<file path="src/rtl/ram_bus_ctrl.sv">
// ram_bus_ctrl: bridges the asynchronous 68000 bus (AS/UDS/LDS/RW/DTACK) to a 16-bit
// word ram without byte enables. It sequences the ram enable/write strobes and data bus,
// inserts WAIT_STATES extra enable clocks per access, runs single-byte writes as
// read-modify-write, and generates a registered DTACK.
module ram_bus_ctrl #(
    parameter int unsigned ADDR_WIDTH  = 16,
    parameter int unsigned DATA_WIDTH  = 16,
    parameter int unsigned WAIT_STATES = 1,
    parameter int unsigned SYNC_STAGES = 2
) (
    input  logic                  i_clk,
    input  logic                  i_rst_n,
    input  logic                  i_cs,
    input  logic [ADDR_WIDTH:0]   i_cpu_addr,
    input  logic                  i_cpu_as_n,
    input  logic                  i_cpu_uds_n,
    input  logic                  i_cpu_lds_n,
    input  logic                  i_cpu_rw,
    input  logic [DATA_WIDTH-1:0] i_cpu_data,
    output logic [DATA_WIDTH-1:0] o_cpu_data,
    output logic                  o_cpu_data_oe,
    output logic                  o_cpu_dtack_n,
    output logic [ADDR_WIDTH-1:0] o_ram_addr,
    output logic                  o_ram_enable,
    output logic                  o_ram_write,
    output logic [DATA_WIDTH-1:0] o_ram_data,
    output logic                  o_ram_data_oe,
    input  logic [DATA_WIDTH-1:0] i_ram_data
);

    localparam int unsigned HalfW   = DATA_WIDTH / 2;
    localparam logic [3:0]  WaitMax = 4'(WAIT_STATES);

    typedef enum logic [2:0] {
        StIdle,  // waiting for a selected bus cycle
        StRd,    // ram read (plain read or first half of read-modify-write)
        StWs,    // write setup: write and bus drive up, enable low
        StWe,    // write enable pulse, ram commits on its rising edge
        StWh,    // write hold: enable low, write and bus drive still up
        StAck    // DTACK asserted until the CPU drops AS
    } state_e;

    state_e                 r_state;
    state_e                 w_state_d;
    logic [3:0]             r_wait;
    logic [3:0]             w_wait_d;
    logic                   r_abort;
    logic                   w_abort_d;

    logic [SYNC_STAGES-1:0] r_as_sync;
    logic [SYNC_STAGES-1:0] r_uds_sync;
    logic [SYNC_STAGES-1:0] r_lds_sync;

    logic [ADDR_WIDTH-1:0]  r_addr;
    logic                   r_rw;
    logic                   r_uds;
    logic                   r_lds;
    logic [DATA_WIDTH-1:0]  r_wdata;
    logic [DATA_WIDTH-1:0]  r_rdata;
    logic                   r_dtack_n;
    logic                   r_cpu_oe;

    logic                   w_as_act;
    logic                   w_uds_act;
    logic                   w_lds_act;
    logic                   w_start;
    logic                   w_wait_done;
    logic                   w_cpu_gone;
    logic                   w_ack_live;
    logic                   w_unused_addr0;

    // Byte address bit 0 carries no information on a 16-bit bus.
    assign w_unused_addr0 = i_cpu_addr[0];

    assign w_as_act    = ~r_as_sync[SYNC_STAGES-1];
    assign w_uds_act   = ~r_uds_sync[SYNC_STAGES-1];
    assign w_lds_act   = ~r_lds_sync[SYNC_STAGES-1];
    assign w_start     = w_as_act & i_cs & (w_uds_act | w_lds_act);
    assign w_wait_done = (r_wait == WaitMax);
    // CPU withdrew the cycle, now or at some point earlier in this access.
    assign w_cpu_gone  = r_abort | ~w_as_act;
    assign w_ack_live  = (r_state == StAck) & w_as_act;

    // Bring the asynchronous strobes into the clock domain (idle high).
    always_ff @(posedge i_clk or negedge i_rst_n) begin
        if (!i_rst_n) begin
            r_as_sync  <= '1;
            r_uds_sync <= '1;
            r_lds_sync <= '1;
        end else begin
            r_as_sync  <= {r_as_sync[SYNC_STAGES-2:0], i_cpu_as_n};
            r_uds_sync <= {r_uds_sync[SYNC_STAGES-2:0], i_cpu_uds_n};
            r_lds_sync <= {r_lds_sync[SYNC_STAGES-2:0], i_cpu_lds_n};
        end
    end

    // FSM state, wait counter and abort flag registers.
    always_ff @(posedge i_clk or negedge i_rst_n) begin
        if (!i_rst_n) begin
            r_state <= StIdle;
            r_wait  <= '0;
            r_abort <= 1'b0;
        end else begin
            r_state <= w_state_d;
            r_wait  <= w_wait_d;
            r_abort <= w_abort_d;
        end
    end

    // Next-state logic and ram strobe decode.
    always_comb begin
        w_state_d     = r_state;
        w_wait_d      = r_wait;
        w_abort_d     = r_abort;
        o_ram_enable  = 1'b0;
        o_ram_write   = 1'b0;
        o_ram_data_oe = 1'b0;

        // An abort never truncates the ram sequence; it only suppresses the ACK.
        if ((r_state != StIdle) && (r_state != StAck) && !w_as_act) begin
            w_abort_d = 1'b1;
        end

        unique case (r_state)
            StIdle: begin
                w_abort_d = 1'b0;
                w_wait_d  = '0;
                if (w_start) begin
                    if (!i_cpu_rw && w_uds_act && w_lds_act) begin
                        w_state_d = StWs;
                    end else begin
                        w_state_d = StRd;
                    end
                end
            end
            StRd: begin
                o_ram_enable = 1'b1;
                if (w_wait_done) begin
                    w_wait_d = '0;
                    if (!r_rw) begin
                        w_state_d = StWs;
                    end else if (w_cpu_gone) begin
                        w_state_d = StIdle;
                    end else begin
                        w_state_d = StAck;
                    end
                end else begin
                    w_wait_d = r_wait + 4'd1;
                end
            end
            StWs: begin
                o_ram_write   = 1'b1;
                o_ram_data_oe = 1'b1;
                w_state_d     = StWe;
            end
            StWe: begin
                o_ram_enable  = 1'b1;
                o_ram_write   = 1'b1;
                o_ram_data_oe = 1'b1;
                if (w_wait_done) begin
                    w_wait_d  = '0;
                    w_state_d = StWh;
                end else begin
                    w_wait_d = r_wait + 4'd1;
                end
            end
            StWh: begin
                o_ram_write   = 1'b1;
                o_ram_data_oe = 1'b1;
                w_state_d     = w_cpu_gone ? StIdle : StAck;
            end
            StAck: begin
                if (!w_as_act) begin
                    w_state_d = StIdle;
                end
            end
            default: w_state_d = StIdle;
        endcase
    end

    // Latch the bus cycle, capture/merge ram data, and register DTACK and CPU drive.
    always_ff @(posedge i_clk or negedge i_rst_n) begin
        if (!i_rst_n) begin
            r_addr    <= '0;
            r_rw      <= 1'b0;
            r_uds     <= 1'b0;
            r_lds     <= 1'b0;
            r_wdata   <= '0;
            r_rdata   <= '0;
            r_dtack_n <= 1'b1;
            r_cpu_oe  <= 1'b0;
        end else begin
            if ((r_state == StIdle) && w_start) begin
                r_addr  <= i_cpu_addr[ADDR_WIDTH:1];
                r_rw    <= i_cpu_rw;
                r_uds   <= w_uds_act;
                r_lds   <= w_lds_act;
                r_wdata <= i_cpu_data;
            end
            if ((r_state == StRd) && w_wait_done) begin
                if (r_rw) begin
                    r_rdata <= i_ram_data;
                end else begin
                    // Keep the CPU byte on its lane, refill the other from the ram.
                    if (!r_uds) begin
                        r_wdata[DATA_WIDTH-1:HalfW] <= i_ram_data[DATA_WIDTH-1:HalfW];
                    end
                    if (!r_lds) begin
                        r_wdata[HalfW-1:0] <= i_ram_data[HalfW-1:0];
                    end
                end
            end
            r_dtack_n <= ~w_ack_live;
            r_cpu_oe  <= w_ack_live & r_rw;
        end
    end

    assign o_ram_addr    = r_addr;
    assign o_ram_data    = r_wdata;
    assign o_cpu_data    = r_rdata;
    assign o_cpu_dtack_n = r_dtack_n;
    assign o_cpu_data_oe = r_cpu_oe;

endmodule

</file>
<file path="config.mk">
export PLATFORM = ihp-sg13g2
export DESIGN_NAME = ram_bus_ctrl
export DESIGN_NICKNAME = d
export VERILOG_FILES = /design/src/rtl/ram_bus_ctrl.sv
export SDC_FILE = /design/constraint.sdc
export NUM_CORES = 1
export LEC_CHECK = 0
export ABC_AREA = 0
export BUFFER_PORTS_ARGS = -buffer_cell sg13g2_buf_2
export CAP_MARGIN = 40
export CORE_MARGIN = 20
export CORE_UTILIZATION = 50
export DETAILED_ROUTE_END_ITERATION = 10
export GPL_ROUTABILITY_DRIVEN = 0
export PLACE_DENSITY = 0.84
export RECOVER_POWER = 25
export SYNTH_ARGS = -nofsm -noshare
export SYNTH_HDL_FRONTEND = slang
export SYNTH_SLANG_ARGS = --single-unit
</file>
<file path="constraint.sdc">
create_clock -name i_clk -period 1.6 [get_ports i_clk]
set_input_delay 0.08 -clock i_clk [delete_from_list [all_inputs] [get_ports i_clk]]
set_output_delay 0.08 -clock i_clk [all_outputs]
set_load 0.005 [all_outputs]
</file>
==> results of run 1 <==
area by class of cell:
class / count / area [µm²] / share of cell area [%]
multi-input combinational: 122 / 1760 / 24.2
inverter: 11 / 61.7 / 0.845
clock inverter: 13 / 70.8 / 0.970
sequential: 67 / 3280 / 45.0
clock buffer: 17 / 392 / 5.37
timing repair buffer: 166 / 1730 / 23.7
layout by cell type, fill, tap and decap left out, types with 3 or more instances in the layout:
cell type / n
buf_2: 86
mux2_1: 67
dfrbpq_1: 67
buf_1: 40
dlygate4sd3_1: 37
inv_1: 23
buf_8: 17
o21ai_1: 8
nor2_1: 8
nor2b_2: 4
nand3_1: 4
a21oi_1: 4
nor3_1: 4
nand2_1: 3
or2_1: 3
a22oi_1: 3
buf_4: 3
sequential cells by signal, indices dropped and copies added, names as in the netlist:
name,cells
o_cpu_data,16
o_cpu_data_oe,1
o_cpu_dtack_n,1
o_ram_addr,16
o_ram_data,16
r_abort,1
r_as_sync,2
r_lds,1
r_lds_sync,2
r_rw,1
r_state,3
r_uds,1
r_uds_sync,2
r_wait,4
worst register-to-register path, stage delays in order, from the launching register on:
cell,delay [ns]
dfrbpq_1,0.25
nor3_2,0.16
nor2b_2,0.16
buf_4,0.14
buf_2,0.16
mux2_1,0.21
mux2_1,0.12
Yosys cell counts:
master     n
dfrbpq_1  67
mux2_1    67
inv_1     10
nor2_1     8
o21ai_1    8
buf_8      5
a21oi_1    4
buf_16     4
nand3_1    4
nor2b_2    4
nor3_1     4
a22oi_1    3
nand2_1    3
or2_1      3
a21o_1     1
a221oi_1   1
and2_1     1
buf_1      1
buf_4      1
inv_2      1
nand2_2    1
nand2b_1   1
nand2b_2   1
nand4_1    1
nor2_2     1
nor2b_1    1
nor3_2     1
nor4_1     1
nor4_2     1
or2_2      1
xor2_1     1
metrics by stage:
stage / total power, mW / instances / setup slack (ns) / cell area (µm²)
after global routing: 6.88 / 396 / 0.177 / 7300
after CTS: 6.66 / 396 / 0.287 / 7340
after global placement: 5.26 / 329 / 0.336 / 6270
after detailed placement: 5.35 / 329 / 0.300 / 6270
after floorplan: 4.66 / 211 / 0.502 / 5430
final: 6.56 / 396 / 0.292 / 7300
layer usage:
| metal | global-route usage, % | wire length, µm | up-vias |
|---|---|---|---|
| Metal3 | 12.0 | 4910 | 16 |
| Metal5 | 0 | 0 | - |
| Metal4 | 0 | 104 | 0 |
| Metal1 | - | - | 1163 |
| Metal2 | 19.2 | 6180 | 940 |
worst min-delay path by stage:
stage                                 start                      end  cells past startpoint
finish                        i_cpu_data[5]  o_ram_data[5]$_DFF_PN0_                      3
global route                  i_cpu_data[5]  o_ram_data[5]$_DFF_PN0_                      3
CTS                           i_cpu_data[5]  o_ram_data[5]$_DFF_PN0_                      3
detailed placement   r_as_sync[0]$_DFF_PN1_   r_as_sync[1]$_DFF_PN1_                      0
global placement    r_lds_sync[0]$_DFF_PN1_  r_lds_sync[1]$_DFF_PN1_                      0
floorplan                        i_cpu_as_n   r_as_sync[0]$_DFF_PN1_                      1
power by group:
group | total [mW] | switching [mW] | internal [mW]
sequential | 3.57 | 0.295 | 3.28
combinational | 1.75 | 0.708 | 1.04
clock | 1.24 | 0.464 | 0.776
total | 6.56 | 1.47 | 5.10
cells by family after synthesis:
kind of cell | after synthesis | synth area share (%)
xor+xnor | 1 | 0.267
buf+inv | 22 | 7.05
flops | 67 | 60.5
simple gates | 37 | 6.72
compound gates | 17 | 3.11
mux | 67 | 22.4
timing repair:
action,CTS,global route
endpoints found under the hold margin,54,0
setup endpoints to repair,0,0
hold buffers,37,0
==> metrics, run 1 <==
Static Leakage=~250 nW; number of remaining DRC errors=0; Util after Layout=around 72%; Worst-Skew Late Latency=0.33 ns; Crit path max-delay family=multiplexers; status=finished with violations; TritonCTS buffer count=17; reg-to-reg slack, setup=around 0.29 ns; H-Tree Level Count=4; CP most frequent cell=mux2_1; CP Buf/Inv Count=2; ANT cells=0; R2R cell count=6; largest cells by area after synthesis=dfrbpq_1, mux2_1, buf_16, buf_8, o21ai_1; failing checks=max-fanout violations; via count=between 2000 and 2500; row cnt=26; die width=144 µm; num tapcells=0; final-layout fill cell count=approximately 420; Fin Setup TNS=0 ns; Core ar.=around 10000 µm²; Max Clk Rate=0.765 GHz; Slew @ Worst Pin=0.382 ns; vias in the first global route=2369; Post-Syn Instances=~210; crit path from=r_state[0]$_DFFE_PN0P_; die area=roughly 21000 µm²; pwr/cell area=approximately 900 nW/µm²; CTS Root Cell=buf_4; Longest Clk Path Bufs=2; initial antenna violation count=0; DRT iter0 DRCs=108; Routed Antenna Nets=0; Reg-to-Reg End=o_ram_data[15]$_DFF_PN0_; Yosys top cell area share=about three fifths; gr ovfl total=0; clock-pin slew on the worst setup and hold paths=0.03 ns; first-pass GRT wire length=17.1 mm; post-synth net total=approximately 270; critical path's largest stage delay=~0.25 ns; Unique masters post-synth=31; nets=441; sequential-to-total area share from yosys stat=60.5%; worst r2r src=r_state[0]$_DFFE_PN0P_; Pre-antenna DRT Iters=4; largest net degree at the start of global routing=17; relative slew slack=a little over four fifths; Via density=around 5.4; Required @ worst endpoint=1.82 ns; area leader, netlist=dfrbpq_1; CTS tree=built; Worst Skew=0.00859 ns; Syn-to-layout area delta=34.4%; Worst Setup End Kind=flip-flop; CTS resizes=0; Routed WL=11.2 mm; Critical Path Slowest Stage Cell=dfrbpq_1; syn_area_per_cell=between 20 and 30 µm²; Routed WL per cell=around 28 µm; Max-Cap Viols=0; HPWL after DPL=~8.4 mm; IO Pins=~110; die height=around 140 µm; max-fanout violation count=1; Starting Density=53.3%; Crit Path Class=flip-flop to flip-flop; Fin Hold WS=around 0.034 ns; Tot GR Track Use=under 10%; Seq cells post-synth=67; post-synthesis cell area=about 5400 µm²; maximum vdd drop=approximately 0.0065 V; final period utilization=slightly above 80%; share of layout cells above drive strength 1=approximately 30%; Cell Chain, Critical Path=nor3_2 > nor2b_2 > buf_4 > buf_2 > mux2_1 > mux2_1; Min-Delay Path Class=primary input to flip-flop; Final Setup Violations=0; Synth warnings=1; Max FO, Critical Path=8; final hold vios=0; Arr. time, crit path=1.52 ns; post-CTS setup buffer count=0; fin crit period=between 1 and 1.5 ns; Setup crit end=o_ram_data[15]$_DFF_PN0_; input/output buffers=107; Setup crit start kind=flip-flop; Slew Limit Fails=0; RSZ-0062 raised after global routing=false; WP depth=6; clk sinks=between 60 and 70
No activity file was read; power rests on OpenSTA's default activity.
==> run 2: changes to the inputs <==
- CORE_UTILIZATION: 50 -> 46
- PLACE_DENSITY: 0.84 -> 0.82
- clock period: 1.6 -> 1.2 ns (I/O delays scaled with it)
==> run 2 against run 1 <==
Against the previous run:
- the flow still finishes with violations (max-fanout violations)
- worst hold slack got worse by 0.015 ns
- worst setup slack got worse by 0.24 ns
- count of clock-buffer cells in the layout did not move
- sequential cell count did not move
- first-iteration DRC count increased by 48%
- cell count up 3.8%
- sequential share of layout area fell by 1.5 points
==> metrics, run 2 (synthesis gave the netlist of run 1 again) <==
Setup crit start kind=flip-flop; input/output buffers=about 110; clk sinks=67; internal power=around 7 mW; Max-Cap Viols=0; Starting Density=between 40% and 50%; Worst Setup End Kind=flip-flop; DRT iter0 DRCs=160; failing checks=max-fanout violations; row cnt=28; num tapcells=0; Static Leakage=roughly 320 nW; Crit Path Class=flip-flop to flip-flop; combinational share of power=between 20% and 30%; clock-pin slew on the worst setup and hold paths=around 0.03 ns; Via density=5.20; first-pass GRT wire length=16.8 mm; Worst Skew=between 0.002 and 0.003 ns; Slew @ Worst Pin=0.216 ns; Routed Antenna Nets=0; TritonCTS buffer count=17; HPWL after DPL=a little over 8 mm; Sw Pwr=~1.9 mW; number of remaining DRC errors=0; R2R cell count=7; final hold vios=0; final period utilization=between 90 and 100%; Max FO, Critical Path=7; Worst-Skew Late Latency=between 0.3 and 0.4 ns; Reg-to-Reg End=o_ram_data[11]$_DFF_PN0_; most frequent cells in the layout=buf_2, mux2_1, dfrbpq_1; Metal4 Resource Use GR=0%; most common cell after layout, fill and taps aside=buf_2; Slew Limit Fails=0; Pre-antenna DRT Iters=4; Clk pwr share=approximately a fifth; Layout Cells excl Fill=slightly above 400; Min-Delay Path Class=primary input to flip-flop; via count=about 2100; Tot GR Track Use=7.09%; fin crit period=roughly 1.1 ns; Fin Hold WS=0.0192 ns; CTS tree=built; Sw Ratio=a little over a fifth; share of layout cells above drive strength 1=a little over a third; Setup crit end=o_ram_data[11]$_DFF_PN0_; Top Usage Layer GRT=Metal2; Fin Setup TNS=0 ns; ANT cells=0; Seq pwr share=a little over half; initial antenna violation count=0; fin area=between 7000 and 8000 µm²; pwr/cell area=~1200 nW/µm²; Util after Layout=roughly two thirds; nets=approximately 460; max-fanout violation count=1; maximum vdd drop=between 0.01 and 0.015 V; reg-to-reg slack, setup=between 0.05 and 0.06 ns; Longest Clk Path Bufs=2; Syn-to-layout area delta=39.1%; placed cell count=about 340; IO Pins=around 110; crit path from=r_as_sync[1]$_DFF_PN1_; grt Metal3 use=between 10% and 20%; die area=approximately 22000 µm²; Core ar.=roughly 11000 µm²; Routed WL per cell=around 27 µm; Final Setup Violations=0; Post-DP Area=6360 µm²; Max Clk Rate=0.873 GHz; vias in the first global route=2417; gr ovfl total=0; Metal2 Usage GRT=between 10% and 20%; Routed WL=between 10 and 15 mm; die height=between 100 and 150 µm; relative slew slack=slightly above 90%; die width=149 µm; Required @ worst endpoint=roughly 1.4 ns; H-Tree Level Count=4; CTS Root Cell=buf_4; status=finished with violations; RSZ-0062 raised after global routing=true; largest net degree at the start of global routing=17; worst r2r src=r_as_sync[1]$_DFF_PN1_; Arr. time, crit path=~1.4 ns
[run 2: cell types whose count changed in the layout (fill, tap and decap cells not counted), moves of 2 or more]
cell / delta
buf_2: +19
dfrbpq_2: +2
buf_8: +2
buf_4: +3
dfrbpq_1: -2
buf_1: -14
dlygate4sd3_1: +5
[run 2: worst min path at each step]
stage	from	cells after the start	endpoint	slack [ns]
after detailed placement	i_cpu_as_n	2	r_as_sync[0]$_DFF_PN1_	0.17
after global placement	i_cpu_as_n	2	r_as_sync[0]$_DFF_PN1_	0.17
after global routing	i_cpu_data[1]	3	o_ram_data[1]$_DFF_PN0_	0.0008
after floorplan	i_cpu_as_n	1	r_as_sync[0]$_DFF_PN1_	0.11
after CTS	i_cpu_data[7]	3	o_ram_data[7]$_DFF_PN0_	0.008
final	i_cpu_data[15]	3	o_ram_data[15]$_DFF_PN0_	0.02
[run 2: power by group through the flow]
stage	Clock, mW	Sequential (mW)	Combinational (mW)
finish	1.66	4.75	2.46
global route	1.80	4.84	2.68
CTS	1.70	4.76	2.47
detailed placement	0	4.78	2.38
global placement	0	4.74	2.31
floorplan	0	4.72	1.49
[run 2: worst max-delay path, cell delays in order (launching register included)]
cell      delay [ns]
dfrbpq_1        0.20
nand2_1         0.08
or2_1           0.14
nor2b_2         0.09
buf_2           0.11
buf_4           0.12
mux2_1          0.18
mux2_1          0.11
[run 2: final cells by class]
type	count	area, µm²
multi-input cells	122	1770
flip-flops and latches	67	3290
clock inverters	13	70.8
inverters	11	61.7
clock buffers	17	392
repair buffers	181	1970
fillers	503	3880
[run 2: metal layers]
metal	part of all wire, %	vias to the layer above	wire (µm)
Metal1	-	1178	-
Metal2	58	940	6440
Metal3	42	21	4650
Metal4	0.65	0	73
Metal5	0	-	0
[run 2: per-stage QoR]
| step | total power [mW] | setup WS (ns) |
|---|---|---|
| 5_1_grt | 9.33 | -0.0264 |
| 3_3_place_gp | 7.05 | 0.0854 |
| 2_1_floorplan | 6.22 | 0.102 |
| 3_5_place_dp | 7.15 | -0.145 |
| 6_report | 8.87 | 0.0549 |
| 4_1_cts | 8.94 | 0.0190 |
[run 2: what timing repair did]
item / CTS / global route
endpoints found under the setup margin: 8 / 24
resized for setup: 3 / 6
endpoints found under the hold margin: 56 / 2
hold buffers: 40 / 2
setup buffers: 1 / 2
==> run 3: changes to the inputs <==
- CELL_PAD_IN_SITES_DETAIL_PLACEMENT: unset -> 1
- CELL_PAD_IN_SITES_GLOBAL_PLACEMENT: unset -> 1
- CORE_UTILIZATION: 46 -> 35
- PLACE_DENSITY: 0.82 -> 0.76
==> run 3 against run 2 <==
Against the previous run:
- the run still ends with max-fanout violations unresolved
- sequential power is essentially flat
- routed wire length grew 8.0%
- power grew 1.5%
- first-iteration DRC count shrank 69%
- worst hold slack is essentially flat
- count of clock-buffer cells in the layout is the same
- critical path type unchanged
- largest power group unchanged
- highest routed layer unchanged
==> metrics, run 3 (synthesis gave the netlist of run 1 again) <==
status=finished with violations; failing checks=max-fanout violations; most frequent cells in the layout=buf_2, mux2_1, dfrbpq_1; max-fanout violation count=1; Cell Chain, Critical Path=nor2b_2 > buf_1 > a21oi_1 > nor3_2 > nor4_1 > a221oi_1; die height=165 µm; num tapcells=0; Worst Setup End Kind=flip-flop; via count=roughly 2200; most common cell after layout, fill and taps aside=buf_2; Worst-Skew Late Latency=~0.33 ns; Min-Delay Path Class=primary input to flip-flop; CP Buf/Inv Count=1; largest net degree at the start of global routing=17; Critical Path Slowest Stage Cell=dfrbpq_1; Crit Path Class=flip-flop to flip-flop; share of layout cells above drive strength 1=35.0%; Pre-antenna DRT Iters=4; critical path's largest stage delay=between 0.2 and 0.25 ns; Tot GR Track Use=under 10%; Util after Layout=around half; reg-to-reg slack, setup=about 0.036 ns; gr ovfl total=0; Arr. time, crit path=1.35 ns; Setup crit start kind=flip-flop; initial antenna violation count=0; TritonCTS buffer count=17; Longest Clk Path Bufs=2; Max FO, Critical Path=7; nets=roughly 460; CTS tree=built; Fin Hold WS=around 0.019 ns; Syn-to-layout area delta=40.1%; Routed WL per cell=29.3 µm; CTS Root Cell=buf_4; final period utilization=about 97%; IO Pins=109; Routed WL=between 10 and 15 mm; ANT cells=0; Layout Cells excl Fill=roughly 400; Slew Limit Fails=0; die width=approximately 160 µm; input/output buffers=107; fin crit period=around 1.2 ns; pwr/cell area=between 1000 and 1500 nW/µm²; Crit path max-delay family=simple AND/OR/NAND/NOR gates; H-Tree Level Count=4; HPWL after DPL=approximately 9.0 mm; Static Leakage=498 nW; Core ar.=about 15000 µm²; first-pass GRT wire length=approximately 18 mm; DRT iter0 DRCs=49; Max Clk Rate=between 0.8 and 0.9 GHz; die area=27100 µm²; vias in the first global route=2451; Max-Cap Viols=0; maximum vdd drop=around 0.015 V; placed cell count=around 340; relative slew slack=between 90% and 100%; row cnt=32; Via density=about 5.4; number of remaining DRC errors=0; clk sinks=67; Routed Antenna Nets=0; Required @ worst endpoint=around 1.4 ns; Worst Skew=between 0.004 and 0.005 ns; final hold vios=0; Starting Density=between 30% and 40%; clock-pin slew on the worst setup and hold paths=~0.030 ns; Final Setup Violations=0; Slew @ Worst Pin=between 0.2 and 0.25 ns
run 3: through the flow:
step | cell area [µm²] | TNS, ns | setup slack (ns) | power (mW)
after global placement | 6440 | 0 | 0.0569 | 7.16
after global routing | 7600 | -0.0716 | -0.0459 | 9.48
after detailed placement | 6440 | -0.0255 | -0.0154 | 7.27
after floorplan | 5430 | 0 | 0.102 | 6.22
final | 7600 | 0 | 0.0364 | 9.00
after CTS | 7540 | 0 | 0.00307 | 9.08
run 3: what timing repair did:
action                     in CTS  in global routing
gates resized for setup         1                  3
setup buffers                   0                  2
setup endpoints to repair       8                  2
pin swaps                       0                  1
hold buffers                   39                  3
hold endpoints to repair       55                  3
run 3: tightest hold or removal path: cells and delay by family:
family	cells	cell delay, ns
muxes	2	0.18
buffers and inverters	1	0.05
run 3: area by class of cell:
type / count / area, µm²
Sequential cell: 67 / 3280
Inverter: 11 / 61.7
Fill cell: 933 / 7430
Timing Repair Buffer: 182 / 2030
Multi-Input combinational cell: 122 / 1770
Clock buffer: 17 / 392
Clock inverter: 13 / 70.8
run 3: path summary, 6_finish.rpt:
check,cells past startpoint,from,endpoint
setup / recovery,6,r_state[0]$_DFFE_PN0P_,r_state[0]$_DFFE_PN0P_
hold / removal,3,i_cpu_data[1],o_ram_data[1]$_DFF_PN0_
setup reg to reg,6,r_state[0]$_DFFE_PN0P_,r_state[0]$_DFFE_PN0P_
hold reg to reg,0,r_lds_sync[0]$_DFF_PN1_,r_lds_sync[1]$_DFF_PN1_
max in group asynchronous,4,i_rst_n,o_cpu_data[10]$_DFFE_PN0P_
min in group asynchronous,2,i_rst_n,r_as_sync[1]$_DFF_PN1_
run 3: per-layer routing:
layer   routed length, µm  GRT usage, %  vias to the layer above
Metal5                  0             0                        -
Metal4                 16             0                        0
Metal3               4950          8.90                        6
Metal2               7090          16.2                     1018
Metal1                  -             -                     1195
run 3: power breakdown:
group	internal, mW	total (mW)	switching (mW)
Clock	1.04	1.68	0.649
Sequential	4.37	4.75	0.376
Combinational	1.57	2.57	1.00
